This design was run with a modified .lib file in place of the original IHP SG13G2 PDK's. Gate delays, capacitances and power were changed (see the excerpt below), so these are not the results of the original IHP SG13G2. The PDK's .lef, .gds and wire RC files are unchanged.

[config.mk]
export PLATFORM = ihp-sg13g2
export DESIGN_NAME = clock_monitor
export DESIGN_NICKNAME = d
export VERILOG_FILES = /design/src/rtl/clock_monitor.sv
export SDC_FILE = /design/constraint.sdc
export NUM_CORES = 1
export LEC_CHECK = 0
export ABC_CLOCK_PERIOD_IN_PS = 3670
export BUFFER_PORTS_ARGS = -buffer_cell sg13g2_buf_2
export CORE_MARGIN = 24
export CORE_UTILIZATION = 50
export DETAILED_ROUTE_END_ITERATION = 16
export LIB_FILES = /design/modified/sg13g2_stdcell_typ_1p20V_25C.lib
export PLACE_DENSITY = 0.75
export SETUP_SLACK_MARGIN = 0.1
export SLEW_MARGIN = 20
export SYNTH_ARGS = -nofsm -noshare
export SYNTH_HDL_FRONTEND = slang
export SYNTH_SLANG_ARGS = --single-unit
[constraint.sdc]
create_clock -name clk -period 3.67 [get_ports clk]
set_input_delay 0.734 -clock clk [delete_from_list [all_inputs] [get_ports clk]]
set_output_delay 0.734 -clock clk [all_outputs]
set_load 0.02 [all_outputs]
[src/rtl/clock_monitor.sv]
// clock_monitor
// Frequency checker for a derived clock. Runs on the reference clock and treats
// mon_clk as an asynchronous data input. It synchronizes mon_clk, counts rising
// edges over WINDOW reference cycles and reports the count plus an in-tolerance
// status.
//
// Ports
//   clk         reference clock, all logic on rising edge
//   reset_n     asynchronous active-low reset
//   enable      1 = measure, 0 = idle (synchronous)
//   mon_clk     monitored clock, asynchronous, at most f(clk)/4
//   count       edges counted in the last completed window
//   count_valid one-cycle pulse when count updates
//   freq_ok     two consecutive windows within EXP_COUNT +/- TOL
//   stalled     last completed window saw zero edges
module clock_monitor #(
  parameter int unsigned WINDOW    = 1024,
  parameter int unsigned CNT_W     = 11,
  parameter int unsigned EXP_COUNT = 256,
  parameter int unsigned TOL       = 2
) (
  input  logic             clk,
  input  logic             reset_n,
  input  logic             enable,
  input  logic             mon_clk,
  output logic [CNT_W-1:0] count,
  output logic             count_valid,
  output logic             freq_ok,
  output logic             stalled
);

  localparam int unsigned     WinW    = (WINDOW > 1) ? $clog2(WINDOW) : 1;
  localparam logic [WinW-1:0] WinLast = WinW'(WINDOW - 1);
  localparam logic [CNT_W-1:0] CntMax = '1;
  localparam logic [CNT_W:0]  ExpW    = (CNT_W + 1)'(EXP_COUNT);
  localparam logic [CNT_W:0]  TolW    = (CNT_W + 1)'(TOL);

  typedef enum logic [1:0] {StIdle, StSettle, StMeasure} state_e;

  state_e           state_q, state_d;
  logic [1:0]       settle_q, settle_d;
  logic [WinW-1:0]  win_cnt_q, win_cnt_d;
  logic [CNT_W-1:0] edge_cnt_q, edge_cnt_d;
  logic [CNT_W-1:0] count_q, count_d;
  logic             count_valid_q, count_valid_d;
  logic             freq_ok_q, freq_ok_d;
  logic             stalled_q, stalled_d;
  logic             prev_good_q, prev_good_d;

  logic             sync1_q, sync2_q, sync3_q;
  logic             rise;
  logic             terminal;
  logic [CNT_W-1:0] edge_sum;
  logic [CNT_W:0]   total_ext;
  logic [CNT_W:0]   dev;
  logic             in_range;

  // Synchronizer; sync3 only serves edge detection.
  always_ff @(posedge clk or negedge reset_n) begin
    if (!reset_n) begin
      sync1_q <= 1'b0;
      sync2_q <= 1'b0;
      sync3_q <= 1'b0;
    end else begin
      sync1_q <= mon_clk;
      sync2_q <= sync1_q;
      sync3_q <= sync2_q;
    end
  end

  assign rise = sync2_q & ~sync3_q;

  // Saturating count including this cycle's edge; on the terminal cycle this
  // is the window total.
  assign edge_sum = (edge_cnt_q == CntMax) ? CntMax : edge_cnt_q + CNT_W'(rise);

  // Absolute deviation one bit wider than the counter so it cannot wrap.
  assign total_ext = {1'b0, edge_sum};
  assign dev       = (total_ext >= ExpW) ? (total_ext - ExpW) : (ExpW - total_ext);
  assign in_range  = (dev <= TolW);

  // FSM state register
  always_ff @(posedge clk or negedge reset_n) begin
    if (!reset_n) begin
      state_q <= StIdle;
    end else begin
      state_q <= state_d;
    end
  end

  // FSM next state
  always_comb begin
    state_d = state_q;
    if (!enable) begin
      state_d = StIdle;
    end else begin
      unique case (state_q)
        StIdle:    state_d = StSettle;
        StSettle:  if (settle_q == 2'd2) state_d = StMeasure;
        StMeasure: state_d = StMeasure;
        default:   state_d = StIdle;
      endcase
    end
  end

  // FSM outputs: counters advance only while enabled; anything else clears them.
  always_comb begin
    settle_d   = '0;
    win_cnt_d  = '0;
    edge_cnt_d = '0;
    terminal   = 1'b0;
    if (enable) begin
      unique case (state_q)
        StSettle: settle_d = settle_q + 2'd1;
        StMeasure: begin
          if (win_cnt_q == WinLast) begin
            // Counters restart so the next window begins next cycle, no gap.
            terminal = 1'b1;
          end else begin
            win_cnt_d  = win_cnt_q + WinW'(1);
            edge_cnt_d = edge_sum;
          end
        end
        default: ;
      endcase
    end
  end

  // Result next state
  always_comb begin
    count_d       = count_q;
    count_valid_d = 1'b0;
    stalled_d     = stalled_q;
    freq_ok_d     = freq_ok_q;
    prev_good_d   = prev_good_q;
    if (!enable) begin
      freq_ok_d   = 1'b0;
      prev_good_d = 1'b0;
    end else if (terminal) begin
      count_d       = edge_sum;
      count_valid_d = 1'b1;
      stalled_d     = (edge_sum == '0);
      if (in_range) begin
        freq_ok_d   = freq_ok_q | prev_good_q;
        prev_good_d = 1'b1;
      end else begin
        freq_ok_d   = 1'b0;
        prev_good_d = 1'b0;
      end
    end
  end

  always_ff @(posedge clk or negedge reset_n) begin
    if (!reset_n) begin
      settle_q      <= '0;
      win_cnt_q     <= '0;
      edge_cnt_q    <= '0;
      count_q       <= '0;
      count_valid_q <= 1'b0;
      stalled_q     <= 1'b0;
      freq_ok_q     <= 1'b0;
      prev_good_q   <= 1'b0;
    end else begin
      settle_q      <= settle_d;
      win_cnt_q     <= win_cnt_d;
      edge_cnt_q    <= edge_cnt_d;
      count_q       <= count_d;
      count_valid_q <= count_valid_d;
      stalled_q     <= stalled_d;
      freq_ok_q     <= freq_ok_d;
      prev_good_q   <= prev_good_d;
    end
  end

  assign count       = count_q;
  assign count_valid = count_valid_q;
  assign freq_ok     = freq_ok_q;
  assign stalled     = stalled_q;

endmodule
[ihp-sg13g2_excerpts/config.mk]
# From ihp-sg13g2/config.mk (excerpt)
# The design's config.mk overrides what is set with ?=.
export DONT_USE_CELLS += \
sg13g2_lgcp_1 \
sg13g2_sighold \
sg13g2_slgcp_1 \
sg13g2_dfrbp_2
export MIN_ROUTING_LAYER    ?= Metal2
export MAX_ROUTING_LAYER    ?= Metal5
[ihp-sg13g2_excerpts/tech.lef]
# From ihp-sg13g2/lef/sg13g2_tech.lef (excerpt)
LAYER Metal2
  TYPE ROUTING ;
  DIRECTION VERTICAL ;
  PITCH 0.48 ;
  WIDTH 0.20 ;
END Metal2
LAYER Metal3
  TYPE ROUTING ;
  DIRECTION HORIZONTAL ;
  PITCH 0.42 ;
  WIDTH 0.20 ;
END Metal3
LAYER Metal4
  TYPE ROUTING ;
  DIRECTION VERTICAL ;
  PITCH 0.48 ;
  WIDTH 0.20 ;
END Metal4
LAYER Metal5
  TYPE ROUTING ;
  DIRECTION HORIZONTAL ;
  PITCH 0.42 ;
  WIDTH 0.20 ;
END Metal5
# From ihp-sg13g2/lef/sg13g2_stdcell.lef (excerpt)
SITE CoreSite
  CLASS CORE ;
  SIZE 0.48 BY 3.78 ;
END CoreSite
[ihp-sg13g2_excerpts/setRC.tcl]
# From ihp-sg13g2/setRC.tcl (excerpt)
# Resistance in kohm and capacitance in pF, per um of wire. Final timing uses extracted values instead.
set_layer_rc -layer Metal2 -resistance 2.53519E-03 -capacitance 1.69121E-04
set_layer_rc -layer Metal3 -resistance 1.54329E-03 -capacitance 1.82832E-04
set_layer_rc -layer Metal4 -resistance 6.31424E-04 -capacitance 1.66454E-04
set_layer_rc -layer Metal5 -resistance 6.84051E-04 -capacitance 8.57431E-05
set_wire_rc -signal -resistance 2.07259E-03 -capacitance 1.73072E-04
set_wire_rc -clock -resistance 2.48603E-03 -capacitance 1.44812E-04
[ihp-sg13g2_excerpts/modified/cells.lib]
/* modified .lib (not the original values) */
/* An excerpt, not the whole library; the values are the modified ones that the flow read. Cells:
   for some kinds of gate, the type with the most instances after synthesis. It also covers part of
   the worst setup path after synthesis. Some of that path's arcs have their delay table, with only
   the index points near the path's slews and loads. Where several tables fit an arc's edges, the
   slowest sets its delay; tables that set no delay on this path are left out. The other tables are
   samples, cut to their first index points. Other cells, attributes and tables are omitted. */
/* /design/modified/sg13g2_stdcell_typ_1p20V_25C.lib (modified) */
library (sg13g2_stdcell_typ_1p20V_25C) {
  delay_model : table_lookup;
  capacitive_load_unit (1,pf);
  leakage_power_unit : "1pW";
  time_unit : "1ns";
  voltage_unit : "1V";
  nom_voltage : 1.2;
  power_lut_template (POWER_7x7ds1) {
    variable_1 : input_transition_time;
    variable_2 : total_output_net_capacitance;
  }
  lu_table_template (TIMING_DELAY_7x7ds1) {
    variable_1 : input_net_transition;
    variable_2 : total_output_net_capacitance;
  }
  power_lut_template (passive_POWER_7x1ds1) {
    variable_1 : input_transition_time;
  }
  cell (sg13g2_a21oi_1) {
    area : 9.072;
    cell_leakage_power : 61.8176;
    pin (Y) {
      direction : "output";
      function : "!((A1*A2)+B1)";
      max_capacitance : 0.3;
      timing () {
        related_pin : "A1";
        timing_sense : negative_unate;
        timing_type : combinational;
        cell_rise (TIMING_DELAY_7x7ds1) {
          index_1 ("0.0186, 0.0966, 0.174");
          index_2 ("0.001, 0.0234, 0.039");
          values ( \
            "0.0558231, 0.212657, 0.319796", \
            "0.0864509, 0.251283, 0.358927", \
            "0.103217, 0.283758, 0.392771" \
          );
        }
      }
    }
    pin (A1) {
      direction : "input";
      capacitance : 0.00316462;
    }
    pin (A2) {
      direction : "input";
      capacitance : 0.00320196;
    }
    pin (B1) {
      direction : "input";
      capacitance : 0.0030222;
    }
  }
  cell (sg13g2_and4_1) {
    area : 14.5152;
    cell_leakage_power : 83.5499;
    pin (X) {
      direction : "output";
      function : "(A*B*C*D)";
      max_capacitance : 0.3;
      timing () {
        related_pin : "A";
        timing_sense : positive_unate;
        timing_type : combinational;
        cell_rise (TIMING_DELAY_7x7ds1) {
          index_1 ("0.0186, 0.0966");
          index_2 ("0.001, 0.0234, 0.039");
          values ( \
            "0.100129, 0.173052, 0.213152", \
            "0.126597, 0.200123, 0.240152" \
          );
        }
      }
    }
    pin (A) {
      direction : "input";
      capacitance : 0.00255935;
    }
    pin (B) {
      direction : "input";
      capacitance : 0.00269545;
    }
    pin (C) {
      direction : "input";
      capacitance : 0.00269049;
    }
    pin (D) {
      direction : "input";
      capacitance : 0.00269908;
    }
  }
  cell (sg13g2_buf_1) {
    area : 7.2576;
    cell_leakage_power : 67.2934;
    pin (X) {
      direction : "output";
      function : "A";
      max_capacitance : 0.3;
    }
    pin (A) {
      direction : "input";
      capacitance : 0.00235393;
    }
  }
  cell (sg13g2_buf_2) {
    area : 9.072;
    pin (X) {
      direction : "output";
      function : "A";
      max_capacitance : 0.6;
      timing () {
        related_pin : "A";
        timing_sense : positive_unate;
        timing_type : combinational;
        cell_rise (TIMING_DELAY_7x7ds1) {
          index_1 ("0.0186, 0.0966");
          index_2 ("0.001, 0.0468");
          values ( \
            "0.0622358, 0.140084", \
            "0.103794, 0.182843" \
          );
        }
      }
    }
    pin (A) {
      direction : "input";
      capacitance : 0.00272403;
    }
  }
  cell (sg13g2_dfrbpq_1) {
    area : 48.9888;
    cell_leakage_power : 219.522;
    pin (Q) {
      direction : "output";
      function : "IQ";
      max_capacitance : 0.3;
      timing () {
        related_pin : "CLK";
        timing_sense : non_unate;
        timing_type : rising_edge;
        cell_rise (TIMING_DELAY_7x7ds1) {
          index_1 ("0.0186, 0.0966");
          index_2 ("0.001, 0.0234");
          values ( \
            "0.14537, 0.206047", \
            "0.180311, 0.241523" \
          );
        }
      }
    }
    pin (CLK) {
      direction : "input";
      capacitance : 0.00243732;
      internal_power () {
        rise_power (passive_POWER_7x1ds1) {
          index_1 ("0.0186, 0.0966");
          values ( \
            "0.00894791, 0.00863501" \
          );
        }
      }
    }
    pin (D) {
      direction : "input";
      capacitance : 0.00124927;
    }
    pin (RESET_B) {
      direction : "input";
      capacitance : 0.00447626;
    }
    ff (IQ,IQN) {
      clear : "RESET_B'";
      clocked_on : "CLK";
      next_state : "D";
    }
  }
  cell (sg13g2_inv_1) {
    area : 5.4432;
    cell_leakage_power : 45.9923;
    pin (Y) {
      direction : "output";
      function : "!(A)";
      max_capacitance : 0.3;
      timing () {
        related_pin : "A";
        timing_sense : negative_unate;
        timing_type : combinational;
        cell_rise (TIMING_DELAY_7x7ds1) {
          index_1 ("0.0186, 0.0966");
          index_2 ("0.001, 0.0234, 0.039");
          values ( \
            "0.0217986, 0.0899907, 0.135825", \
            "0.0422234, 0.135022, 0.182683" \
          );
        }
      }
    }
    pin (A) {
      direction : "input";
      capacitance : 0.00289612;
    }
  }
  cell (sg13g2_mux2_1) {
    area : 18.144;
    cell_leakage_power : 118.243;
    pin (X) {
      direction : "output";
      function : "(!S*A0)+(S*A1)";
      max_capacitance : 0.3;
      timing () {
        related_pin : "S";
        timing_sense : negative_unate;
        timing_type : combinational;
        when : "(A0 * !A1)";
        cell_fall (TIMING_DELAY_7x7ds1) {
          index_1 ("0.0186, 0.0966, 0.174");
          index_2 ("0.001, 0.0234");
          values ( \
            "0.184347, 0.27223", \
            "0.228749, 0.316536", \
            "0.257044, 0.344673" \
          );
        }
      }
    }
    pin (A0) {
      direction : "input";
      capacitance : 0.00314202;
    }
    pin (A1) {
      direction : "input";
      capacitance : 0.00325961;
    }
    pin (S) {
      direction : "input";
      capacitance : 0.00570685;
    }
  }
  cell (sg13g2_nand2_1) {
    area : 7.2576;
    cell_leakage_power : 29.2484;
    pin (Y) {
      direction : "output";
      function : "!(A*B)";
      max_capacitance : 0.3;
      timing () {
        related_pin : "A";
        timing_sense : negative_unate;
        timing_type : combinational;
        cell_fall (TIMING_DELAY_7x7ds1) {
          index_1 ("0.0186, 0.0966");
          index_2 ("0.001, 0.0234");
          values ( \
            "0.0316568, 0.130349", \
            "0.0555778, 0.173879" \
          );
        }
      }
    }
    pin (A) {
      direction : "input";
      capacitance : 0.00314566;
    }
    pin (B) {
      direction : "input";
      capacitance : 0.00324615;
    }
  }
  cell (sg13g2_nor2_1) {
    area : 7.2576;
    cell_leakage_power : 53.9003;
    pin (Y) {
      direction : "output";
      function : "!(A+B)";
      max_capacitance : 0.3;
      timing () {
        related_pin : "A";
        timing_sense : negative_unate;
        timing_type : combinational;
        cell_rise (TIMING_DELAY_7x7ds1) {
          index_1 ("0.0186, 0.0966");
          index_2 ("0.001, 0.0234, 0.039");
          values ( \
            "0.0390115, 0.160813, 0.244307", \
            "0.0610179, 0.189757, 0.273533" \
          );
        }
      }
      internal_power () {
        related_pin : "B";
        rise_power (POWER_7x7ds1) {
          index_1 ("0.0186, 0.0966");
          index_2 ("0.001, 0.0234");
          values ( \
            "0.00167468, 0.00198792", \
            "0.00161214, 0.00179802" \
          );
        }
      }
    }
    pin (A) {
      direction : "input";
      capacitance : 0.00276702;
    }
    pin (B) {
      direction : "input";
      capacitance : 0.00265634;
    }
  }
  cell (sg13g2_o21ai_1) {
    area : 9.072;
    cell_leakage_power : 81.0496;
    pin (Y) {
      direction : "output";
      function : "!((A1+A2)*B1)";
      max_capacitance : 0.3;
      timing () {
        related_pin : "A1";
        timing_sense : negative_unate;
        timing_type : combinational;
        cell_rise (TIMING_DELAY_7x7ds1) {
          index_1 ("0.0186, 0.0966");
          index_2 ("0.001, 0.0234");
          values ( \
            "0.0715204, 0.239281", \
            "0.102023, 0.273954" \
          );
        }
      }
    }
    pin (A1) {
      direction : "input";
      capacitance : 0.00340527;
    }
    pin (A2) {
      direction : "input";
      capacitance : 0.00337401;
    }
    pin (B1) {
      direction : "input";
      capacitance : 0.00324173;
    }
  }
  cell (sg13g2_or4_1) {
    area : 14.5152;
    cell_leakage_power : 93.0817;
    pin (X) {
      direction : "output";
      function : "(A+B+C+D)";
      max_capacitance : 0.3;
      timing () {
        related_pin : "A";
        timing_sense : positive_unate;
        timing_type : combinational;
        cell_fall (TIMING_DELAY_7x7ds1) {
          index_1 ("0.0186, 0.0966, 0.174");
          index_2 ("0.001, 0.0234");
          values ( \
            "0.147197, 0.215901", \
            "0.167883, 0.23657", \
            "0.182805, 0.251987" \
          );
        }
      }
    }
    pin (A) {
      direction : "input";
      capacitance : 0.00328657;
    }
    pin (B) {
      direction : "input";
      capacitance : 0.00317138;
    }
    pin (C) {
      direction : "input";
      capacitance : 0.00312978;
    }
    pin (D) {
      direction : "input";
      capacitance : 0.00302551;
    }
  }
  cell (sg13g2_xor2_1) {
    area : 14.5152;
    cell_leakage_power : 134.916;
    pin (X) {
      direction : "output";
      function : "(A^B)";
      max_capacitance : 0.3;
      timing () {
        related_pin : "A";
        timing_sense : non_unate;
        timing_type : combinational;
        cell_rise (TIMING_DELAY_7x7ds1) {
          index_1 ("0.0186, 0.0966");
          index_2 ("0.001, 0.0234");
          values ( \
            "0.0481555, 0.156347", \
            "0.0716185, 0.183489" \
          );
        }
      }
      internal_power () {
        related_pin : "B";
        rise_power (POWER_7x7ds1) {
          index_1 ("0.0186, 0.0966, 0.174");
          index_2 ("0.001, 0.0234");
          values ( \
            "0.00756998, 0.00712394", \
            "0.0068276, 0.00676847", \
            "0.00666179, 0.00668436" \
          );
        }
      }
    }
    pin (A) {
      direction : "input";
      capacitance : 0.0052282;
    }
    pin (B) {
      direction : "input";
      capacitance : 0.00467341;
    }
  }
}
Results with the modified .lib:
# [Word level (Yosys, flattened, before mapping)]
# Cells that the tools add are included.
[totals] ff_bits=43 inputBits=4 out_inout_bits=14 word_cells=56
[op_classes] add_sub_neg=5 n_lt_le_gt_ge=2 eq_ne=7 n_mux=24 n_bitwise=3 n_reduce_logical=3
[ops] cell="11-bit 2-to-1 mux" count=4
[ops] cell="10-bit 2-to-1 mux" count=3
[ops] cell="12-bit by 2-bit less-or-equal comparator with 1-bit output, second input constant" count=1
[ops] cell="12-bit 2-to-1 mux" count=1
[ops] cell="11-bit by 9-bit subtractor with 12-bit output, second input constant" count=1
[ops] cell="9-bit by 11-bit subtractor with 12-bit output, first input constant" count=1
[ops] cell="11-bit by 1-bit adder with 11-bit output" count=1
[ops] cell="11-bit equality test, second input constant" count=1
[ops] cell="11-bit by 9-bit >= comparator with 1-bit output, second input constant" count=1
[ops] cell="11-bit logical NOT" count=1
[ops] cell="1-bit 2-to-1 mux" count=11
[ops] cell="10-bit by 1-bit adder with 10-bit output, second input constant" count=1
[ops] cell="10-bit equality test, second input constant" count=1
[ops] cell="2-bit 2-to-1 mux" count=4
[ops] cell="2-bit case mux with 3 select lines" count=1
[ops] cell="2-bit equality test, second input constant" count=2
[ops] cell="3-bit inequality test, second input constant" count=1
[ops] cell="2-bit by 1-bit adder with 2-bit output, second input constant" count=1
[ops] cell="2-bit by 1-bit equality test with 1-bit output, second input constant" count=1
[ops] cell="2-bit logical NOT" count=1
[ops] cell="2-bit by 1-bit inequality test with 1-bit output, second input constant" count=1
[ops] cell="2-bit AND reduction" count=1
[ops] cell="1-bit AND" count=1
[ops] cell="1-bit NOT" count=1
[ops] cell="1-bit OR" count=1

# [Depth between registers and ports, before layout]
[depth] word_depth=10 mapped_depth=7 mapped_depth_nobuf=7

# [Least setup slack after synthesis]
# No wires, ideal clock.
[synth_timing] path_type="input to register" start="in enable" end="reg count_q[2], in the netlist count[2]" setup_time_ns=0.117 arrival_ns=1.432 required_time_ns=3.553 path_slack_ns=2.121 path_stages=5 path_buffers=1 path_cell_list="nand2_1 -> or4_1 -> inv_1 -> buf_2 -> mux2_1"
[synth_between] elab_chain_len=2
[synth_lines] item="start, declared" line_no="24" rtl="input logic enable,"
[synth_lines] item="1-bit 2-to-1 mux" line_no="112" rtl="if (enable) begin"
[synth_lines] item="2-bit AND reduction (no line) *"
[synth_lines] item="end signal, assigned" line_no="167" rtl="count_q <= count_d;"
[synth_lines] item="end, declared" line_no="44" rtl="logic [CNT_W-1:0] count_q, count_d;"
# Every way passes the cells marked *; elsewhere a longest branch is shown, timed or not.
# A chain may end at the register's enable or synchronous reset.

# [Worst setup path after layout]
# Ends and elaborated chain as after synthesis.

# [The excerpt's cells in the synthesized netlist]
[synth_cells_by_type] lib_cell="dfrbpq_1" count=43 total_area_um2=2106.5
[synth_cells_by_type] lib_cell="nor2_1" count=41 total_area_um2=297.6
[synth_cells_by_type] lib_cell="nand2_1" count=13 total_area_um2=94.3
[synth_cells_by_type] lib_cell="a21oi_1" count=12 total_area_um2=108.9
[synth_cells_by_type] lib_cell="xor2_1" count=11 total_area_um2=159.7
[synth_cells_by_type] lib_cell="o21ai_1" count=10 total_area_um2=90.7
[synth_cells_by_type] lib_cell="inv_1" count=10 total_area_um2=54.4
[synth_cells_by_type] lib_cell="and4_1" count=3 total_area_um2=43.5
[synth_cells_by_type] lib_cell="buf_1" count=3 total_area_um2=21.8
[synth_cells_by_type] lib_cell="mux2_1" count=2 total_area_um2=36.3
[synth_cells_by_type] lib_cell="or4_1" count=2 total_area_um2=29.0
[synth_cells_by_type] lib_cell="buf_2" count=2 total_area_um2=18.1
[synth_cells_by_type] lib_cell="types not in the excerpt (18)" count=56 total_area_um2=607.7
[synth_cells_by_type] lib_cell="total" count=208 total_area_um2=3668.6

# [Slew, load and delay along the worst setup path after synthesis]
# No wires, ideal clock.
[synth_path_start] path_type="input to register" port_arrival_ns=0.7340
[synth_arcs] lib_cell="nand2_1" arc="A->Y" edge_in_out="rise->fall" input_slew_ns=0.0000 fanout=3 output_load_pF=0.0080 cell_delay_ns=0.0554
[synth_arcs] lib_cell="or4_1" arc="A->X" edge_in_out="fall->fall" input_slew_ns=0.0647 fanout=6 output_load_pF=0.0179 cell_delay_ns=0.2114
[synth_arcs] lib_cell="inv_1" arc="A->Y" edge_in_out="fall->rise" input_slew_ns=0.0710 fanout=4 output_load_pF=0.0110 cell_delay_ns=0.0734
[synth_arcs] lib_cell="buf_2" arc="A->X" edge_in_out="rise->rise" input_slew_ns=0.0647 fanout=10 output_load_pF=0.0303 cell_delay_ns=0.1370
[synth_arcs] lib_cell="mux2_1" arc="S->X" edge_in_out="rise->fall" input_slew_ns=0.0809 fanout=1 output_load_pF=0.0013 cell_delay_ns=0.2208
[synth_capture] arrival_ns=1.4319 required_time_ns=3.5532 path_slack_ns=2.1213

Results with the modified .lib:
==> run summary <==
critical register-to-register path startpoint: win_cnt_q[0]
Hold Path Class: flop to flop
signal arrival time at the worst endpoint: 1.82 ns
maximum buffer depth of the clock tree: 2
fraction of power consumed by sequential logic: 70.3%
worst-case headroom to the max-slew limit: 88.96%
share of the synthesized area in the top cell type: 57.42%
Iteration-0 DRC Markers: 27
Routed Wire Length: 5251 um
Design Power: 0.0007319 W
max capacitance violation total: 0
area delta synth->final: 9.891%
static power due to leakage: 104.7 nW
first-pass detailed-route iteration total: 4
Remaining Overflow, GRT: 0
master cell of the clock root buffer: sg13g2_buf_4
top post-synthesis cells by area: sg13g2_dfrbpq_1 57%, sg13g2_nor2_1 8.1%, sg13g2_xor2_1 4.4%, sg13g2_a21oi_1 3.0%, sg13g2_xnor2_1 2.8%
type of element capturing the critical path: flop
Cell Chain, Critical Path: buf_2 > nand2_1 > or4_1 > inv_1 > buf_1 > mux2_1
pwr/cell area: 181.6 mW/mm^2
portion of total power attributed to combinational logic: 1.8%
startpoint types: input port
number of standard cells after synthesis: 208
net count after synthesis: 212
top flip-flop cell by instance count after synthesis: sg13g2_dfrbpq_1
Inserted Diodes: 0
number of input and output port buffers inserted: 17
detail-routed net length per standard cell: 21.43 um
most frequent cell after synthesis: sg13g2_dfrbpq_1
classification of the worst setup path: input port to flop
number of global-route vias before repair: 1488
vias after detailed routing: 1434
Critical Path Sink: count[2]
cell types with the highest counts after synthesis: 43 x sg13g2_dfrbpq_1, 41 x sg13g2_nor2_1, 13 x sg13g2_nand2_1
number of remaining DRC errors: 0
Clock Pin Slew Worst Setup and Hold Paths: 0.05 ns
total negative slack for setup checks: 0 ns
post-route cell area: 0.004032 sq mm
period utilization: 45.56%
Die Width: 133.7 um
Worst Path Max Fanout: 8
post-detailed-placement half-perimeter wirelength: 3897 um
Ports: 18
result of the run: finished clean
utilization after layout: 56.74%
net switching fraction of the power: 14.96%
syn avg cell area: 17.64 sq um
CP Launch Point: enable
setup-violating endpoint count in the final report: 0
core outline area: 0.007105 sq mm
# clock sinks: 43
Net Switching: 0.0001095 W
worst reg2reg setup slack: 2.09 ns
total routing resource utilization after global routing: 4.310%
synthesized flop and latch total: 43
worst vdd ir: 0.001539 V
number of max-fanout violations in the final report: 0
die boundary height: 133.7 um
crit-path max cell delay: 0.25 ns
Max Transition Viols Final: 0
Synth warnings: 1
# rows: 22
nets@finish: 246
starting utilization of the core area: 51.63%
CTS-repair resized insts: 0
Max Clk Rate: 598.1 MHz
dominant cell type by area after synthesis: sg13g2_dfrbpq_1
required time of the critical path: 3.82 ns
initial antenna violation count: 0
count of unique library cells instantiated by Yosys: 30
Layout Skew: 0.005938 ns
RSZ-0062 raised after global routing: false
clock power share: 27.9%
non-filler instance count after layout: 245
internal power of the cells: 0.0006223 W
well-tap cell count: 0
Die Outline Area: 0.01787 sq mm
post-synthesis instance area: 0.003669 sq mm
vias per cell: 5.853
hold buffer count at cts: 0
placed insts: 231
insertion delay of the later-clocked pin in the worst-skew pair: 0.26 ns
remaining number of nets flagged by the antenna check after routing: 0
sequential area share after synthesis: 57.42%
slew at the pin closest to its max-slew limit: 0.2768 ns
number of cells traversed by the worst register-to-register path: 6
number of setup buffers added after CTS: 0
share of cells above drive strength 1: 13.88%
Post-DP Area: 0.003856 sq mm
clock tree from TritonCTS: done
endpoint of the worst-slack reg-to-reg timing path: count[2]
first-pass GRT wire length: 8517 um
Inserted Clock Buffers: 9
shortest clock period the worst path allows after layout: 1.672 ns
cell with the largest stage delay on the worst path: sg13g2_mux2_1
maximum number of pins on one net before global-route repair: 9
weighted congestion at the end of routability-driven global placement: 0.4756
Hold Violations, Final: 0
maximum level of the CTS H-tree: 3
metal layers:
layer	vias up	routed length (um)	global-route usage [%]
Metal4	2	48	0
Metal5	-	33	0
Metal2	618	2813	10.58
Metal3	8	2355	7.060
Metal1	806	-	-
through the flow:
step / hold WS [ns] / setup slack (ns)
floorplan: 0.1699 / 2.121
global placement: 0.1767 / 1.779
detailed placement: 0.1748 / 1.720
CTS: 0.1867 / 1.993
global route: 0.1966 / 1.948
finish: 0.1868 / 1.998
cell families after synthesis:
kind of cell / count (synthesis) / synth area share (%)
DFF: 43 / 57.42
AOI/OAI and AO/OA: 28 / 7.465
buffers and inverters: 17 / 3.165
xor gates and xnor gates: 18 / 7.122
and+or+nand+nor: 100 / 23.84
muxes: 2 / 0.9892
placed cells by master, fill, tap and decap left out:
cell type         n
sg13g2_a21oi_1   12
sg13g2_and2_1     2
sg13g2_or2_1      1
sg13g2_xor2_1    11
sg13g2_mux2_1     2
sg13g2_inv_1     10
sg13g2_buf_1     12
sg13g2_or2_2      1
sg13g2_buf_2     22
sg13g2_and3_1     2
sg13g2_o21ai_1   10
sg13g2_nand3b_1   3
sg13g2_buf_4      9
sg13g2_nor3_1     9
sg13g2_and4_1     3
sg13g2_nand2b_1   7
sg13g2_a22oi_1    3
sg13g2_inv_2      1
sg13g2_nor3_2     1
sg13g2_or4_1      2
sg13g2_xnor2_1    7
sg13g2_nor4_1     3
sg13g2_nor2b_1    5
sg13g2_dfrbpq_1  43
sg13g2_nand3_1    4
sg13g2_nor2_1    41
sg13g2_a21o_1     1
sg13g2_nand4_1    3
sg13g2_nand2_1   13
sg13g2_a221oi_1   2
critical path: cells and delay by family:
kind | cells | cell delay, ns
buf+inv | 3 | 0.46
simple gates | 2 | 0.37
mux | 1 | 0.25
final cells by class:
type / instances / area [sq um]
clock buffer: 14 / 176.0
fill: 393 / 3074
inverter: 11 / 61.69
multi-input combinational: 148 / 1446
sequential: 43 / 2107
timing repair buffer: 29 / 241.3
worst min path at each step:
stage                 start  endpoint  slack, ns  cells past startpoint
global route        sync1_q   sync2_q       0.20                      0
floorplan           sync1_q   sync2_q       0.17                      0
finish              sync1_q   sync2_q       0.19                      0
global placement    sync1_q   sync2_q       0.18                      0
detailed placement  sync1_q   sync2_q       0.17                      0
CTS                 sync1_q   sync2_q       0.19                      0
state kept, by name (all words and copies together), names as in the netlist:
signal and count:
count 11, count_valid 1, edge_cnt_q 11, freq_ok 1, prev_good_q 1, settle_q 2
stalled 1, state_q 2, sync1_q 1, sync2_q 1, sync3_q 1, win_cnt_q 10
power by group through the flow:
stage	Sequential, W	Clock [W]	Combinational, W
after floorplan	0.000522	0	0.00000464
after global placement	0.000522	0	0.0000131
after detailed placement	0.000522	0	0.0000133
after CTS	0.000514	0.000209	0.0000136
after global routing	0.000514	0.000231	0.0000150
final	0.000515	0.000204	0.0000133
(Power assumes the default switching activity.)
